File: src/rtl/uart_mult_byte_tx_pkg.sv
// Shared definitions for the multi-byte UART frame transmitter:
// frame header bytes, CRC8 constants, FSM state encoding and a CRC helper.
package uart_mult_byte_tx_pkg;

    localparam logic [7:0] UART_HEAD0 = 8'h55;
    localparam logic [7:0] UART_HEAD1 = 8'hAA;
    localparam logic [7:0] CRC8_POLY  = 8'h07;
    localparam logic [7:0] CRC8_INIT  = 8'h00;

    typedef enum logic [2:0] {
        ST_IDLE    = 3'd0,
        ST_HEAD0   = 3'd1,
        ST_HEAD1   = 3'd2,
        ST_LEN     = 3'd3,
        ST_PAYLOAD = 3'd4,
        ST_CRC     = 3'd5,
        ST_DONE    = 3'd6
    } tx_state_t;

    // One byte of CRC8 (no reflection, no final XOR), folded into a running value
    function automatic logic [7:0] crc8_update(input logic [7:0] crc, input logic [7:0] data);
        logic [7:0] c;
        c = crc ^ data;
        for (int i = 0; i < 8; i++) begin
            if (c[7]) begin
                c = {c[6:0], 1'b0} ^ CRC8_POLY;
            end else begin
                c = {c[6:0], 1'b0};
            end
        end
        return c;
    endfunction

endpackage

File: src/rtl/uart_mult_byte_tx_byte.sv
// Single-byte 8N1 serialiser: start bit, d0..d7 LSB first, stop bit, then an
// optional run of idle-high bit periods. o_done is high during the final cycle
// of the byte so the sequencer can chain the next byte with no dead cycle; a
// start in that cycle takes priority over returning to idle.
module uart_mult_byte_tx_byte #(
    parameter int BPS_CNT  = 434,
    parameter int GAP_BITS = 0
) (
    input  logic       sys_clk,
    input  logic       sys_rst_n,
    input  logic       i_start,
    input  logic [7:0] i_data,
    input  logic       i_gap,
    output logic       o_txd,
    output logic       o_done
);

    localparam int BAUD_W = (BPS_CNT > 1) ? $clog2(BPS_CNT) : 1;

    logic [BAUD_W-1:0] r_baud_cnt;
    logic [7:0]        r_bit_cnt;
    logic [7:0]        r_shift;
    logic              r_busy;
    logic              r_gap;
    logic              r_txd;

    logic              w_baud_end;
    logic [7:0]        w_last_bit;

    assign w_baud_end = (r_baud_cnt == BAUD_W'(BPS_CNT - 1));
    assign w_last_bit = r_gap ? 8'(9 + GAP_BITS) : 8'd9;
    assign o_done     = r_busy & w_baud_end & (r_bit_cnt == w_last_bit);
    assign o_txd      = r_txd;

    // Baud/bit counters and the registered line driver; bit 0 is the start bit,
    // bits 1..8 are data, bit 9 is stop and anything beyond is idle gap
    always_ff @(posedge sys_clk or negedge sys_rst_n) begin
        if (!sys_rst_n) begin
            r_baud_cnt <= '0;
            r_bit_cnt  <= 8'd0;
            r_shift    <= 8'd0;
            r_busy     <= 1'b0;
            r_gap      <= 1'b0;
            r_txd      <= 1'b1;
        end else if (i_start) begin
            r_shift    <= i_data;
            r_gap      <= i_gap;
            r_busy     <= 1'b1;
            r_baud_cnt <= '0;
            r_bit_cnt  <= 8'd0;
            r_txd      <= 1'b0;
        end else if (r_busy) begin
            if (w_baud_end) begin
                r_baud_cnt <= '0;
                if (o_done) begin
                    r_busy    <= 1'b0;
                    r_bit_cnt <= 8'd0;
                    r_txd     <= 1'b1;
                end else begin
                    r_bit_cnt <= r_bit_cnt + 8'd1;
                    if (r_bit_cnt < 8'd8) begin
                        r_txd <= r_shift[r_bit_cnt[2:0]];
                    end else begin
                        r_txd <= 1'b1;
                    end
                end
            end else begin
                r_baud_cnt <= r_baud_cnt + BAUD_W'(1);
            end
        end
    end

endmodule

File: src/rtl/uart_mult_byte_tx.sv
// Multi-byte UART frame transmitter: HEAD0, HEAD1, LEN, payload, CRC8.
// The FSM sequences bytes into the single-byte serialiser, holds a shadow copy
// of the payload taken at start, and folds LEN and payload into the CRC as each
// byte is handed to the serialiser so the CRC is ready when its turn comes.
module uart_mult_byte_tx
    import uart_mult_byte_tx_pkg::*;
#(
    parameter int CLK_FREQ  = 50_000_000,
    parameter int UART_BPS  = 115200,
    parameter int MAX_BYTES = 12,
    parameter int BYTE_GAP  = 0
) (
    input  logic                   sys_clk,
    input  logic                   sys_rst_n,
    input  logic                   tx_start,
    input  logic [7:0]             tx_len,
    input  logic [MAX_BYTES*8-1:0] tx_data,
    output logic                   uart_txd,
    output logic                   tx_busy,
    output logic                   tx_done,
    output logic [7:0]             byte_idx
);

    localparam int BPS_CNT = CLK_FREQ / UART_BPS;

    tx_state_t              r_state;
    tx_state_t              w_next_state;
    logic [MAX_BYTES*8-1:0] r_data;
    logic [7:0]             r_len;
    logic [7:0]             r_pidx;
    logic [7:0]             r_crc;
    logic [7:0]             r_byte_idx;

    logic [7:0]             w_len_clamped;
    logic [7:0]             w_sel_idx;
    logic [7:0]             w_sel_byte;
    logic                   w_load;
    logic [7:0]             w_load_byte;
    logic                   w_gap;
    logic [7:0]             w_next_pidx;
    logic [7:0]             w_crc_next;
    logic                   w_byte_done;
    logic                   w_txd;

    assign w_len_clamped = (tx_len > 8'(MAX_BYTES)) ? 8'(MAX_BYTES) : tx_len;
    assign w_sel_idx     = (r_state == ST_LEN) ? 8'd0 : (r_pidx + 8'd1);

    // Pick the payload byte that will be sent next out of the shadow register
    always_comb begin
        w_sel_byte = 8'h00;
        for (int k = 0; k < MAX_BYTES; k++) begin
            if (w_sel_idx == 8'(k)) begin
                w_sel_byte = r_data[8*k +: 8];
            end
        end
    end

    // Next-state logic: each state is the byte on the line; when it finishes,
    // the following byte is loaded in the same cycle and the CRC advances
    always_comb begin
        w_next_state = r_state;
        w_load       = 1'b0;
        w_load_byte  = 8'h00;
        w_gap        = 1'b1;
        w_next_pidx  = r_pidx;
        w_crc_next   = r_crc;
        case (r_state)
            ST_IDLE: begin
                if (tx_start) begin
                    w_load       = 1'b1;
                    w_load_byte  = UART_HEAD0;
                    w_crc_next   = CRC8_INIT;
                    w_next_state = ST_HEAD0;
                end
            end
            ST_HEAD0: begin
                if (w_byte_done) begin
                    w_load       = 1'b1;
                    w_load_byte  = UART_HEAD1;
                    w_next_state = ST_HEAD1;
                end
            end
            ST_HEAD1: begin
                if (w_byte_done) begin
                    w_load       = 1'b1;
                    w_load_byte  = r_len;
                    w_crc_next   = crc8_update(CRC8_INIT, r_len);
                    w_next_state = ST_LEN;
                end
            end
            ST_LEN: begin
                if (w_byte_done) begin
                    w_load = 1'b1;
                    if (r_len == 8'd0) begin
                        w_load_byte  = r_crc;
                        w_gap        = 1'b0;
                        w_next_state = ST_CRC;
                    end else begin
                        w_load_byte  = w_sel_byte;
                        w_crc_next   = crc8_update(r_crc, w_sel_byte);
                        w_next_pidx  = 8'd0;
                        w_next_state = ST_PAYLOAD;
                    end
                end
            end
            ST_PAYLOAD: begin
                if (w_byte_done) begin
                    w_load = 1'b1;
                    if (r_pidx == (r_len - 8'd1)) begin
                        w_load_byte  = r_crc;
                        w_gap        = 1'b0;
                        w_next_state = ST_CRC;
                    end else begin
                        w_load_byte = w_sel_byte;
                        w_crc_next  = crc8_update(r_crc, w_sel_byte);
                        w_next_pidx = r_pidx + 8'd1;
                    end
                end
            end
            ST_CRC: begin
                if (w_byte_done) begin
                    w_next_state = ST_DONE;
                end
            end
            ST_DONE: begin
                w_next_state = ST_IDLE;
            end
            default: begin
                w_next_state = ST_IDLE;
            end
        endcase
    end

    // State, CRC, payload index and the shadow copy taken only when idle
    always_ff @(posedge sys_clk or negedge sys_rst_n) begin
        if (!sys_rst_n) begin
            r_state    <= ST_IDLE;
            r_data     <= '0;
            r_len      <= 8'd0;
            r_pidx     <= 8'd0;
            r_crc      <= CRC8_INIT;
            r_byte_idx <= 8'd0;
        end else begin
            r_state <= w_next_state;
            r_pidx  <= w_next_pidx;
            r_crc   <= w_crc_next;
            if (r_state == ST_IDLE && tx_start) begin
                r_data <= tx_data;
                r_len  <= w_len_clamped;
            end
            if (r_state == ST_DONE) begin
                r_byte_idx <= 8'd0;
            end else if (w_load) begin
                r_byte_idx <= (r_state == ST_IDLE) ? 8'd0 : (r_byte_idx + 8'd1);
            end
        end
    end

    uart_mult_byte_tx_byte #(
        .BPS_CNT  (BPS_CNT),
        .GAP_BITS (BYTE_GAP)
    ) u_byte_tx (
        .sys_clk   (sys_clk),
        .sys_rst_n (sys_rst_n),
        .i_start   (w_load),
        .i_data    (w_load_byte),
        .i_gap     (w_gap),
        .o_txd     (w_txd),
        .o_done    (w_byte_done)
    );

    assign uart_txd = w_txd;
    assign tx_busy  = (r_state != ST_IDLE) && (r_state != ST_DONE);
    assign tx_done  = (r_state == ST_DONE);
    assign byte_idx = r_byte_idx;

endmodule

File: config.mk
export PLATFORM = asap7
export DESIGN_NAME = uart_mult_byte_tx
export DESIGN_NICKNAME = d
export VERILOG_FILES = /design/src/rtl/uart_mult_byte_tx_pkg.sv /design/src/rtl/uart_mult_byte_tx_byte.sv /design/src/rtl/uart_mult_byte_tx.sv
export SDC_FILE = /design/constraint.sdc
export NUM_CORES = 1
export LEC_CHECK = 0
export ABC_CLOCK_PERIOD_IN_PS = 1060
export BUFFER_PORTS_ARGS = -buffer_cell BUFx2_ASAP7_75t_R
export CORE_MARGIN = 2.5
export CORE_UTILIZATION = 25
export CORNER = TC
export CTS_CLUSTER_DIAMETER = 15
export DETAILED_ROUTE_END_ITERATION = 7
export PLACE_DENSITY = 0.4
export SLEW_MARGIN = 20
export SYNTH_ARGS = -nofsm -noshare
export SYNTH_HDL_FRONTEND = slang
export SYNTH_SLANG_ARGS = --single-unit
File: constraint.sdc
# times in ps, capacitances in fF
create_clock -name sys_clk -period 1060 [get_ports sys_clk]
set_clock_uncertainty 10 [all_clocks]
set_input_delay 159 -clock sys_clk [delete_from_list [all_inputs] [get_ports sys_clk]]
set_output_delay 159 -clock sys_clk [all_outputs]
set_load 0.5 [all_outputs]
## Word-level counts from Yosys, hierarchy flattened

Index checks and enable logic that the tools add are counted.

| operators by class | value |
|---|---|
| $add $sub $neg | 5 |
| $lt $le $gt $ge | 3 |
| equality and inequality tests | 30 |
| multiplexer cells | 146 |
| bitwise logic cells | 26 |
| reduce and logical (&&, ||, !) cells | 16 |

Operators by type and width:

| operator | count |
|---|---|
| 8-bit two-way mux | 93 |
| 3-bit two-way mux | 30 |
| 3-bit inverter | 23 |
| 8-bit by 4-bit equality test with 1-bit output, second input constant | 5 |
| 8-bit case mux with 5 select lines | 1 |
| 8-bit by 3-bit equality test with 1-bit output, second input constant | 4 |
| 8-bit case mux with 4 select lines | 1 |
| 9-bit two-way mux | 3 |
| 8-bit by 1-bit adder with 8-bit output, second input constant | 3 |
| 3-bit case mux with 6 select lines | 1 |
| 8-bit by 2-bit equality test with 1-bit output, second input constant | 2 |
| 8-bit zero test | 2 |
| 8-bit case mux with 2 select lines | 1 |
| 7-bit AND reduction | 2 |
| 1-bit two-way mux | 13 |
| 2-bit by 1-bit inequality test with 1-bit output, second input constant | 5 |
| 9-bit by 1-bit adder with 9-bit output, second input constant | 1 |
| 3-bit equality test, second input constant | 3 |
| 9-bit equality test, second input constant | 1 |
| 8-bit by 1-bit equality test with 1-bit output, second input constant | 1 |
| 8-bit equality test | 1 |
| 8-bit by 4-bit greater-than comparator with 1-bit output, second input constant | 1 |
| 8-bit by 4-bit less-than comparator with 1-bit output, second input constant | 1 |
| 2-bit inequality test, second input constant | 4 |
| other kinds (18) | 24 |

| storage, ports and cells | value |
|---|---|
| flip-flop bits (word level) | 158 |
| input port bits | 107 |
| output and inout bits | 11 |
| word-level logic and storage cells | 237 |

## Logic depth before layout (Yosys ltp)

Gate-level depths: netlist (run 1).

| depth | value |
|---|---|
| depth after elaboration | 56 |
| mapped depth | 14 |
| depth with buffers taken out | 11 |

## Cells and area by module

From an unflattened synthesis (run 1), not the netlist that was laid out.

| unflattened totals | value |
|---|---|
| cells, all modules | 855 |
| area total of the unflattened synthesis | 126.438 sq um |

By module, submodules not included:

| module | instances | cells an instance | area an instance (sq um) |
|---|---|---|---|
| uart_mult_byte_tx | 1 | 708 | 105.049 |
| uart_mult_byte_tx_byte | 1 | 147 | 21.389 |

## Worst setup path before layout (run 1)

OpenSTA, ideal clock, no wires.

| timing | value |
|---|---|
| path type | flip-flop to flip-flop |
| from | register r_pidx[3] |
| to | register r_crc[2] |
| setup time | 18.8 ps |
| arrival | 444.5 ps |
| required time | 1031.2 ps |
| slack | 586.7 ps |
| cell stages (with the launch flop) | 13 |
| period minus slack after synthesis | 473.3 ps |
| cell sequence | DFFASRHQNx1 INVx1 AO31x2 OR3x1 BUFx2 OA222x2 AND3x1 AND3x1 AO211x2 AO21x1 AND4x1 OA21x2 OR3x1 |

| on the way | value |
|---|---|
| word-level cells in the longest chain between the ends | 45 |

RTL lines:

| item | line | source |
|---|---|---|
| start, declared | uart_mult_byte_tx.sv:30 | `logic [7:0] r_pidx;` |
| start signal, assigned | uart_mult_byte_tx.sv:145 | `r_pidx <= w_next_pidx;` |
| 8-bit by 1-bit adder with 8-bit output | uart_mult_byte_tx.sv:46 | `assign w_sel_idx = (r_state == ST_LEN) ? 8'd0 : (r_pidx + 8'd1);` |
| 8-bit two-way mux | uart_mult_byte_tx.sv:46 |  |
| 8-bit zero test | uart_mult_byte_tx.sv:52 | `if (w_sel_idx == 8'(k)) begin` |
| 8-bit two-way mux (12 in series) | uart_mult_byte_tx.sv:52 |  |
| 8-bit bitwise XOR | uart_mult_byte_tx_pkg.sv:23 | `c = crc ^ data;` |
| 8-bit two-way mux (tied with other cells) | uart_mult_byte_tx.sv:109 | `if (r_pidx == (r_len - 8'd1)) begin` |
| 8-bit two-way mux (tied with other cells) | uart_mult_byte_tx.sv:107 | `if (w_byte_done) begin` |
| 8-bit two-way mux (on tied branches) | uart_mult_byte_tx.sv:67, uart_mult_byte_tx.sv:94, uart_mult_byte_tx.sv:109 |  |
| [18 not listed] | n/a |  |
| 8-bit two-way mux (on tied branches) | uart_mult_byte_tx.sv:109, uart_mult_byte_tx.sv:67, uart_mult_byte_tx.sv:94 |  |
| 8-bit two-way mux (on tied branches) | n/a |  |
| 8-bit two-way mux (on tied branches) | uart_mult_byte_tx.sv:67, uart_mult_byte_tx.sv:92, uart_mult_byte_tx.sv:107 |  |
| 3-bit inverter (no source line) / 8-bit two-way mux (equally long branches) | n/a |  |
| 3-bit two-way mux | uart_mult_byte_tx_pkg.sv:25 | `if (c[7]) begin` |
| 8-bit two-way mux (on tied branches) | uart_mult_byte_tx.sv:109, uart_mult_byte_tx.sv:94 |  |
| 8-bit two-way mux (on tied branches) | uart_mult_byte_tx.sv:107, uart_mult_byte_tx.sv:92 |  |
| 8-bit case mux with 4 select lines | uart_mult_byte_tx.sv:67 | `case (r_state)` |
| end signal, assigned | uart_mult_byte_tx.sv:146 | `r_crc <= w_crc_next;` |
| end, declared | uart_mult_byte_tx.sv:31 | `logic [7:0] r_crc;` |

Parallel ways exist; a longest one is shown, timed or not. The select of a mux whose other input is x is not followed.
A chain may end at the register's enable or synchronous reset.

## Worst setup path after layout (run 1)

| timing | value |
|---|---|
| from | register r_pidx[0] |
| to | register r_crc[6] |

| on the way | value |
|---|---|
| word-level cells in the longest chain between the ends | 45 |

RTL lines:

| item | line |
|---|---|
| 8-bit by 1-bit adder with 8-bit output | uart_mult_byte_tx.sv:46 |
| 8-bit two-way mux | uart_mult_byte_tx.sv:46 |
| 8-bit zero test | uart_mult_byte_tx.sv:52 |
| 8-bit two-way mux (12 in series) | uart_mult_byte_tx.sv:52 |
| 8-bit bitwise XOR | uart_mult_byte_tx_pkg.sv:23 |
| 8-bit two-way mux (on tied branches) | uart_mult_byte_tx.sv:109, uart_mult_byte_tx.sv:94 |
| 8-bit two-way mux (on tied branches) | uart_mult_byte_tx.sv:107, uart_mult_byte_tx.sv:92 |
| 8-bit two-way mux | uart_mult_byte_tx.sv:67 |
| [18 not listed] | n/a |
| 8-bit two-way mux (on tied branches) | uart_mult_byte_tx.sv:107, uart_mult_byte_tx.sv:92 |
| 8-bit two-way mux | uart_mult_byte_tx.sv:67 |
| 8-bit two-way mux (on tied branches) | uart_mult_byte_tx.sv:109, uart_mult_byte_tx.sv:94 |
| 8-bit two-way mux (on tied branches) | uart_mult_byte_tx.sv:107, uart_mult_byte_tx.sv:92 |
| 8-bit two-way mux | uart_mult_byte_tx.sv:67 |
| 8-bit two-way mux (on tied branches) | uart_mult_byte_tx.sv:109, uart_mult_byte_tx.sv:94 |
| 8-bit two-way mux (on tied branches) | uart_mult_byte_tx.sv:107, uart_mult_byte_tx.sv:92 |
| 8-bit case mux with 4 select lines | uart_mult_byte_tx.sv:67 |

Parallel ways exist; a longest one is shown, timed or not. The select of a mux whose other input is x is not followed.

==> flow_summary.ini, run 1 <==
[setup_path]
critical_path_required_ps = 1110
end_kind = flop
worstSetupPathType = flop to flop
arrival_ps = 650
path_max_fanout = 22
reg2reg_depth = 11
startpoint_type = flop

[cells_and_area]
area_growth_pct = 19.0
n_antenna_cell = 0
stdcell_area_um2 = 155
fillers = 2434
drive_gt1_share_pct = 26.9
final_nets = 1251

[placement]
gp_congestion = 0.543
io_buffers = 117
dp_hpwl_mm = 2.73
placed_cell_area_um2 = 147

[detailed_routing]
viasPerCell = 7.19
post-route-drc-count = 0
drtAntennaViolNets = 0
firstDrtPassIters = 4
finalWirelength_mm = 3.66
wl_per_cell_um = 2.76
routed-via-count = 9511
drt_iter0_markers = 232

[logic_synthesis]
synth_area_leaders = DFFASRHQNx1 45%, AO21x1 9.7%, NOR2x1 7.3%
yosys-top-cells-count = 154 x DFFASRHQNx1, 145 x AO21x1, 109 x NOR2x1, 57 x INVx1, 43 x OR3x1
synth-compound-area-share_pct = 25.7
synth-main-ff-cell = DFFASRHQNx1
synth-xor-area-share_pct = 2.98
ys_types = 41
synth_comb_area_leader = compound AO/OA/AOI/OAI gates
syn_area_um2 = 130
yosysMostFrequentCell = DFFASRHQNx1
ys_seq_elements = 154
yosys.area_share.simple_pct = 21.8
synth_top_area_share_pct = 44.8
synth-async-reset-ratio_pct = 100
yosysTopAreaCell = DFFASRHQNx1
synth_fa_ha_area_share_pct = 0
ys_warn_count = 1
syn_inst = 897
avgSynthCellArea_um2 = 0.145
ys_seq_area_share_pct = 44.8

[sta]
worst_pin_slew_ps = 241
fin_crit_sh_pct = 56.6
max-slew-margin-rel_pct = 24.5
tns_ps = 0
setup_viol = 0
fmax_ghz = 1.67
maxSlewViolCount = 0
rsz0062_at_grt = false
fin_crit_ps = 600
hold_viol = 0

[grt]
m2_usage_pct = 13.2
grt_overflow = 0
grt_pass1_vias = 8494
busiest_layer = M2
grt_pass1_wl_mm = 5.33
grt_max_degree = 105
grt_use_total_pct = 5.72
grt_use_m3_pct = 10.1
grt_use_m4_pct = 2.84

[floorplanning]
rows = 83
num_io_pins = 118
die-height_um = 27.8
core_area_um2 = 511
initial_utilization_pct = 25.5
die-area_um2 = 775
die_w_um = 27.8

[clock_network]
cts_resized = 0
cts_sinks = 154
cts_buffer_depth = 2
cts_htree_levels = 4
clkSlewWorstSetupHoldPaths_ps = 13
holdBufCountCts = 0
cts_buffers = 17
clock_latency_ps = 87
cts_root_buf = BUFx8
cts_setup_buffers = 0
cts_tree = built

[worst_hold_path]
holdPathStages = 1
hold_path_class = flop to flop

[pwr]
p_leak_nw = 138
max-vdd-ir-drop_mv = 0.858
total_power_mw = 0.354
powerDensity_nw_per_um2 = 2280

[outcome]
status = complete, no violations

[job]
cap_violations = 0
-- per-layer routing --
metal | wire length (um) | share of wire, %
M7 | 0 | 0
M6 | 0 | 0
M5 | 138 | 3.8
M4 | 321 | 8.8
M3 | 1610 | 44
M2 | 1580 | 43
-- power breakdown --
part | switching [mW] | leakage, nW | internal, mW
clock | 0.0833 | 10.4 | 0.122
sequential | 0.000142 | 29.2 | 0.133
combinational | 0.00955 | 97.9 | 0.00553
total | 0.0930 | 138 | 0.261
-- worst max-delay path, stage by stage, from the launching register on --
cell and delay, ps:
DFFASRHQNx1 132, INVx1 55, AND2x2 48, AO32x1 37, AO21x1 23, AND3x1 31, AOI22x1 42, AND3x1 71
INVx1 55, OR3x1 43, NOR2x1 11, OR3x1 17
-- path summary, 6_finish.rpt --
kind	start	slack, ps	to
max	r_pidx[0]	460	r_crc[6]
min	u_byte_tx.r_shift[7]	47	u_byte_tx.r_shift[7]
max reg2reg	r_pidx[0]	460	r_crc[6]
min reg2reg	u_byte_tx.r_shift[7]	47	u_byte_tx.r_shift[7]
max in group asynchronous	sys_rst_n	784	r_data[87]
min in group asynchronous	sys_rst_n	92	byte_idx[5]
-- per-stage QoR --
step                      std cells  util, %  hold slack [ps]  worst slack (ps)
final                          1323     30.4             47.2               460
after CTS                      1322     30.3             47.2               463
after global routing           1323     30.4             49.6               440
after detailed placement       1290     28.8             47.5               468
after floorplan                1050        -             45.0               587
after global placement         1290     28.8             47.7               480
-- cell type report --
| type | instances | area [um^2] | area share (%) |
|---|---|---|---|
| Sequential cell | 154 | 58.4 | 37.7 |
| Timing Repair Buffer | 122 | 9.46 | 6.10 |
| Multi-Input combinational cell | 638 | 65.8 | 42.4 |
| Inverter | 57 | 2.49 | 1.61 |
| Tap cell | 166 | 4.84 | 3.12 |
| Clock buffer | 22 | 5.90 | 3.81 |
| Tie cell | 154 | 6.74 | 4.34 |
| Clock inverter | 10 | 1.43 | 0.922 |
-- flip-flops by register name, summed over array words and instances (netlist names) --
name / flops
r_data: 96
r_state: 3
u_byte_tx.r_shift: 8
u_byte_tx.r_baud_cnt: 9
u_byte_tx.r_busy: 1
u_byte_tx.r_bit_cnt: 8
r_crc: 8
r_len: 4
byte_idx: 8
r_pidx: 8
u_byte_tx.o_txd: 1
-- cells by family (layout without fill, tap and decap cells) --
family / after synthesis / count (layout)
buffers and inverters: 104 / 211
xor gates and xnor gates: 24 / 24
DFF: 154 / 154
AOI/OAI and AO/OA: 302 / 302
and+or+nand+nor: 312 / 312
other: 1 / 154
-- placed cells by master, fill, tap and decap left out, drive strengths merged, types with 13 or more instances in the layout --
cell and n:
DFFASRHQN 154, TIEHI 154, AO21 145, BUF 144, NOR2 109, INV 65, OR3 44, AND3 40
OA21 39, NAND2 37, OAI21 28, AND2 27, OA222 16, OR2 15, OA211 15, OR4 14
XNOR2 13
No activity file was read; power rests on OpenSTA's default activity.
==> run 2: changes to the inputs <==
- ABC_CLOCK_PERIOD_IN_PS: 1060 -> 480
- PLACE_DENSITY: 0.4 -> 0.41
- clock period: 1060 -> 480 ps (I/O delays scaled with it)
==> run 2 against run 1 <==
- the flow now finishes with violations (negative setup slack)
- count of clock-buffer cells in the layout up 1
- flip-flop and latch count is the same
- non-clock buffer count is 173 higher
- global-route usage rose by 0.15 points
- first-iteration DRC count rose by 8.6%
- register-to-register slack lost 460 ps
- clock power grew 130%
- via count up 7.2%
- critical path type unchanged
==> flow_summary.ini, run 2 (synthesis gave the netlist of run 1 again) <==
[sta]
fin_crit_sh_pct = 101
hold_viol = 0
worst_slack_ps = -4.57
worst_pin_slew_ps = 141
max-slew-margin-rel_pct = 55.8
maxSlewViolCount = 0
tns_ps = -12.3
setup_viol = 4
fmax_ghz = 2.06
rsz0062_at_grt = true
fin_crit_ps = 485

[detailed_routing]
wl_per_cell_um = 2.51
wl_m3_mm = 1.68
post-route-drc-count = 0
top_layer = M5
firstDrtPassIters = 4
routed-via-count = 10200
dr_wl_m4_um = 273
drt_iter0_markers = 252
viasPerCell = 6.82
m2_length_mm = 1.67
finalWirelength_mm = 3.76
drtAntennaViolNets = 0

[pwr]
max-vdd-ir-drop_mv = 2.24
p_leak_nw = 164
pwr-share-comb_pct = 6.1
seqPwrFrac_pct = 36.4
powerDensity_nw_per_um2 = 4730
pwr-share-clk_pct = 57.5
p_int_mw = 0.598
switching_share_pct = 26.1
total_power_mw = 0.809
p_switching_mw = 0.211

[clock_network]
cts_root_buf = BUFx8
cts_buffer_depth = 2
cts_sinks = 154
clkSlewWorstSetupHoldPaths_ps = 14
cts_tree = built
cts_buffers = 17
clock_latency_ps = 86
cts_htree_levels = 4

[cells_and_area]
area_growth_pct = 31.1
reg_top3 = r_data (96), u_byte_tx.r_baud_cnt (9)
final_nets = 1424
n_antenna_cell = 0
layout_common_cells = 215 x BUFx2, 154 x DFFASRHQNx1, 154 x TIEHIx1
drive_gt1_share_pct = 37.3
top_register = r_data
fillers = 2434
final_common_cell = BUFx2
largest_register_ffs = 96

[setup_path]
crit_buf_inv = 2
critical_path_required_ps = 542
crit_chain = BUFx3 -> OR4x2 -> OA33x2 -> BUFx3 -> OA222x2 -> AO32x1 -> AO221x1 -> OA211x2 -> XNOR2x2 -> XOR2x2 -> XNOR2x2 -> AO21x1
end_kind = flop
path_max_fanout = 6
critPathMaxStageDelay_ps = 60
slowest_stage = DFFASRHQNx1
reg2reg_setup_slack_ps = -5
critical_path.top_delay_family = compound AO/OA/AOI/OAI gates
startpoint_type = flop
worstSetupPathType = flop to flop
arrival_ps = 546

[floorplanning]
core_area_um2 = 511
die-height_um = 27.8
initial_utilization_pct = 25.5
rows = 83
num_io_pins = 118
die_w_um = 27.8
die-area_um2 = 775

[grt]
grt_pass1_vias = 9419
grt_pass1_wl_mm = 5.54
grt_overflow = 0
grt_use_total_pct = 5.86
grt_max_degree = 78

[placement]
dp_hpwl_mm = 2.86
io_buffers = 117
gp_congestion = 0.563

[outcome]
status = finished, violations left
violations = negative setup slack

[job]
cap_violations = 0

[worst_hold_path]
hold_path_class = primary input to flop
## run 2: cell types whose count changed in the layout (fill, tap and decap cells not counted), sizes merged
cell,previous run,this run
INV,65,64
BUF,144,318
## run 2: repair_timing
item | CTS | global route
endpoints found under the setup margin | 7 | 13
hold buffers | 94 | 2
gates resized for setup | 3 | 13
hold endpoints to repair | 94 | 7
pin swaps | 14 | 10
setup buffers | 6 | 5
## run 2: worst reg2reg max path, delay by kind of cell (launching register included)
family	cells	stage delay, ps
buf+inv	2	50
xor+xnor	3	107
compound gates	6	196
simple gates	1	50
flops	1	60
## run 2: power by group through the flow
stage / registers, mW / clock network, mW / logic [mW]
2_1_floorplan: 0.301 / 0 / 0.00964
3_3_place_gp: 0.301 / 0 / 0.0342
3_5_place_dp: 0.301 / 0 / 0.0341
4_1_cts: 0.294 / 0.472 / 0.0473
5_1_grt: 0.294 / 0.487 / 0.0531
6_report: 0.294 / 0.465 / 0.0495
## run 2: path summary, 6_finish.rpt
kind | endpoint | from | cells after the start
worst max-delay path | r_crc[3] | r_pidx[7] | 12
worst min-delay path | r_data[55] | tx_data[55] | 2
worst max register to register | r_crc[3] | r_pidx[7] | 12
worst min register to register | u_byte_tx.r_shift[1] | u_byte_tx.r_shift[1] | 1
max in group asynchronous | r_data[2] | sys_rst_n | 4
min in group asynchronous | byte_idx[4] | sys_rst_n | 3
## run 2: layout make-up
cell class | instances | area, um^2 | area share [%]
Multi-Input combinational cell | 638 | 66.5 | 38.9
Sequential cell | 154 | 58.4 | 34.2
Timing Repair Buffer | 295 | 24.4 | 14.3
Tie cell | 154 | 6.74 | 3.94
Clock buffer | 23 | 6.14 | 3.59
Tap cell | 166 | 4.84 | 2.83
Inverter | 57 | 2.51 | 1.47
Clock inverter | 9 | 1.37 | 0.802
## run 2: layer usage
layer	vias up	track usage (%)
M5	0	1.95
M4	78	2.56
M1	3878	-
M6	0	0
M7	-	0
M2	5858	13.7
M3	385	10.6
## run 2: per-stage QoR
| step | hold slack, ps | instance area (um^2) | worst slack [ps] | cells | utilization [%] |
|---|---|---|---|---|---|
| after floorplan | 35.3 | 137 | 6.71 | 1050 | - |
| after global placement | 47.2 | 154 | -4.04 | 1355 | 30.1 |
| after detailed placement | 47.4 | 154 | -5.05 | 1355 | 30.1 |
| after CTS | 1.19 | 169 | -9.00 | 1487 | 33.0 |
| after global routing | 0.645 | 171 | -16.7 | 1496 | 33.4 |
| final | 5.25 | 171 | -4.57 | 1496 | 33.4 |
==> run 3: changes to the inputs <==
- BUFFER_PORTS_ARGS: -buffer_cell BUFx2_ASAP7_75t_R -> unset
- DONT_BUFFER_PORTS: unset -> 1
- PLACE_DENSITY: 0.41 -> 0.39
- SLEW_MARGIN: 20 -> 0
==> run 3 against run 2 <==
- the run still ends with negative setup slack unresolved
- combinational power shrank 28%
- critical path depth stayed put
- flip-flop and latch count stayed put
- core utilization about the same
- critical endpoint unchanged
- power is 1.5% lower
- design area about the same
- non-clock buffer count down 7
==> flow_summary.ini, run 3 (synthesis gave the netlist of run 1 again) <==
[outcome]
status = finished, violations left
violations = negative setup slack

[setup_path]
worstSetupPathType = flop to flop
arrival_ps = 544
end_kind = flop
startpoint_type = flop
reg2reg_depth = 12
path_max_fanout = 6
critical_path_required_ps = 541

[pwr]
pwr-share-clk_pct = 58.6
powerDensity_nw_per_um2 = 4670
total_power_mw = 0.797
p_int_mw = 0.585
max-vdd-ir-drop_mv = 2.22
seqPwrFrac_pct = 36.9
switching_share_pct = 26.5
p_leak_nw = 170
pwr-share-comb_pct = 4.5
p_switching_mw = 0.211

[cells_and_area]
fillers = 2477
reg_top3 = r_data (96), u_byte_tx.r_baud_cnt (9)
n_antenna_cell = 0
layout.cells.non_filler = 1489
largest_register_ffs = 96
multi_input_area_um2 = 66.3
top_register = r_data
register_area_um2 = 58.4
post-route-util_pct = 33.4
stdcell_area_um2 = 171
final_nets = 1417
final_common_cell = BUFx2
area_growth_pct = 31.0
drive_gt1_share_pct = 37.0
layout_common_cells = 200 x BUFx2, 154 x DFFASRHQNx1, 154 x TIEHIx1

[detailed_routing]
drt_iter0_markers = 285
wl_per_cell_um = 2.53
drtAntennaViolNets = 0
firstDrtPassIters = 3
post-route-drc-count = 0
viasPerCell = 6.83
finalWirelength_mm = 3.76
routed-via-count = 10200

[sta]
hold_viol = 0
whs_ps = 10.5
worst_slack_ps = -2.81
max-slew-margin-rel_pct = 57.0
setup_viol = 2
rsz0062_at_grt = true
fin_crit_ps = 483
fin_crit_sh_pct = 101
worst_pin_slew_ps = 138
fmax_ghz = 2.07
maxSlewViolCount = 0

[floorplanning]
initial_utilization_pct = 25.5
core_area_um2 = 511
die-height_um = 27.8
die_w_um = 27.8
rows = 83
die-area_um2 = 775
num_io_pins = 118

[worst_hold_path]
hold_path_class = primary input to async pin

[placement]
placed_cells = 1243
io_buffers = 0
gp_congestion = 0.552
dp_hpwl_mm = 2.78
placed_cell_area_um2 = 145

[clock_network]
clkSlewWorstSetupHoldPaths_ps = 13
cts_root_buf = BUFx8
clock_latency_ps = 86
cts_htree_levels = 4
cts_tree = built
cts_buffers = 17
cts_buffer_depth = 2
cts_sinks = 154

[grt]
grt_use_total_pct = 5.83
grt_pass1_wl_mm = 5.49
grt_overflow = 0
grt_pass1_vias = 9128
grt_max_degree = 155

[job]
cap_violations = 0
[run 3: final cells by class]
cell class	instances	share of cell area, %
multi-input combinational	638	38.8
sequential	154	34.2
timing repair buffer	288	13.9
tie	154	3.95
clock buffer	21	3.49
tap	166	2.84
inverter	57	1.48
clock inverter	11	1.32
[run 3: final timing paths]
kind	from	endpoint	slack (ps)
worst max register to register	r_pidx[7]	r_crc[3]	-3
min in group sys_clk	tx_data[95]	r_data[95]	13
worst min-delay path	sys_rst_n	byte_idx[4]	11
worst min register to register	u_byte_tx.r_shift[1]	u_byte_tx.r_shift[1]	46
max in group asynchronous	sys_rst_n	r_data[90]	272
worst max-delay path	r_pidx[7]	r_crc[3]	-3
[run 3: metal layers]
metal  global-route usage, %  routed length (um)
M2                      13.7                1650
M3                      10.6                1690
M4                      2.58                 296
M5                      1.75                 124
M6                         0                   0
M7                         0                   0
[run 3: power groups by stage]
stage,Clock [mW],Sequential [mW],Combinational [mW]
CTS,0.477,0.295,0.0336
global route,0.488,0.294,0.0385
floorplan,0,0.301,0.00964
global placement,0,0.301,0.00964
finish,0.467,0.294,0.0358
detailed placement,0,0.301,0.00964
[run 3: timing repair]
item | CTS | global route
hold buffers | 199 | 1
endpoints found under the setup margin | 7 | 13
pin swaps | 15 | 9
hold endpoints to repair | 254 | 17
setup buffers | 8 | 4
[run 3: stage by stage]
step,setup slack (ps),setup TNS [ps]
floorplan,6.71,0
global placement,-7.35,-22.5
detailed placement,-11.5,-29.9
CTS,-8.50,-24.1
global route,-17.0,-90.2
finish,-2.81,-4.00
[run 3: critical path, stage by stage, from the launching register on]
cell and delay, ps:
DFFASRHQNx1 61, BUFx3 24, OR4x2 55, OA33x2 45
BUFx6f 22, OA222x2 28, AO32x1 31, AO221x1 28
OA211x2 39, XNOR2x2 31, XOR2x2 39, XNOR2x2 37
AO21x1 20
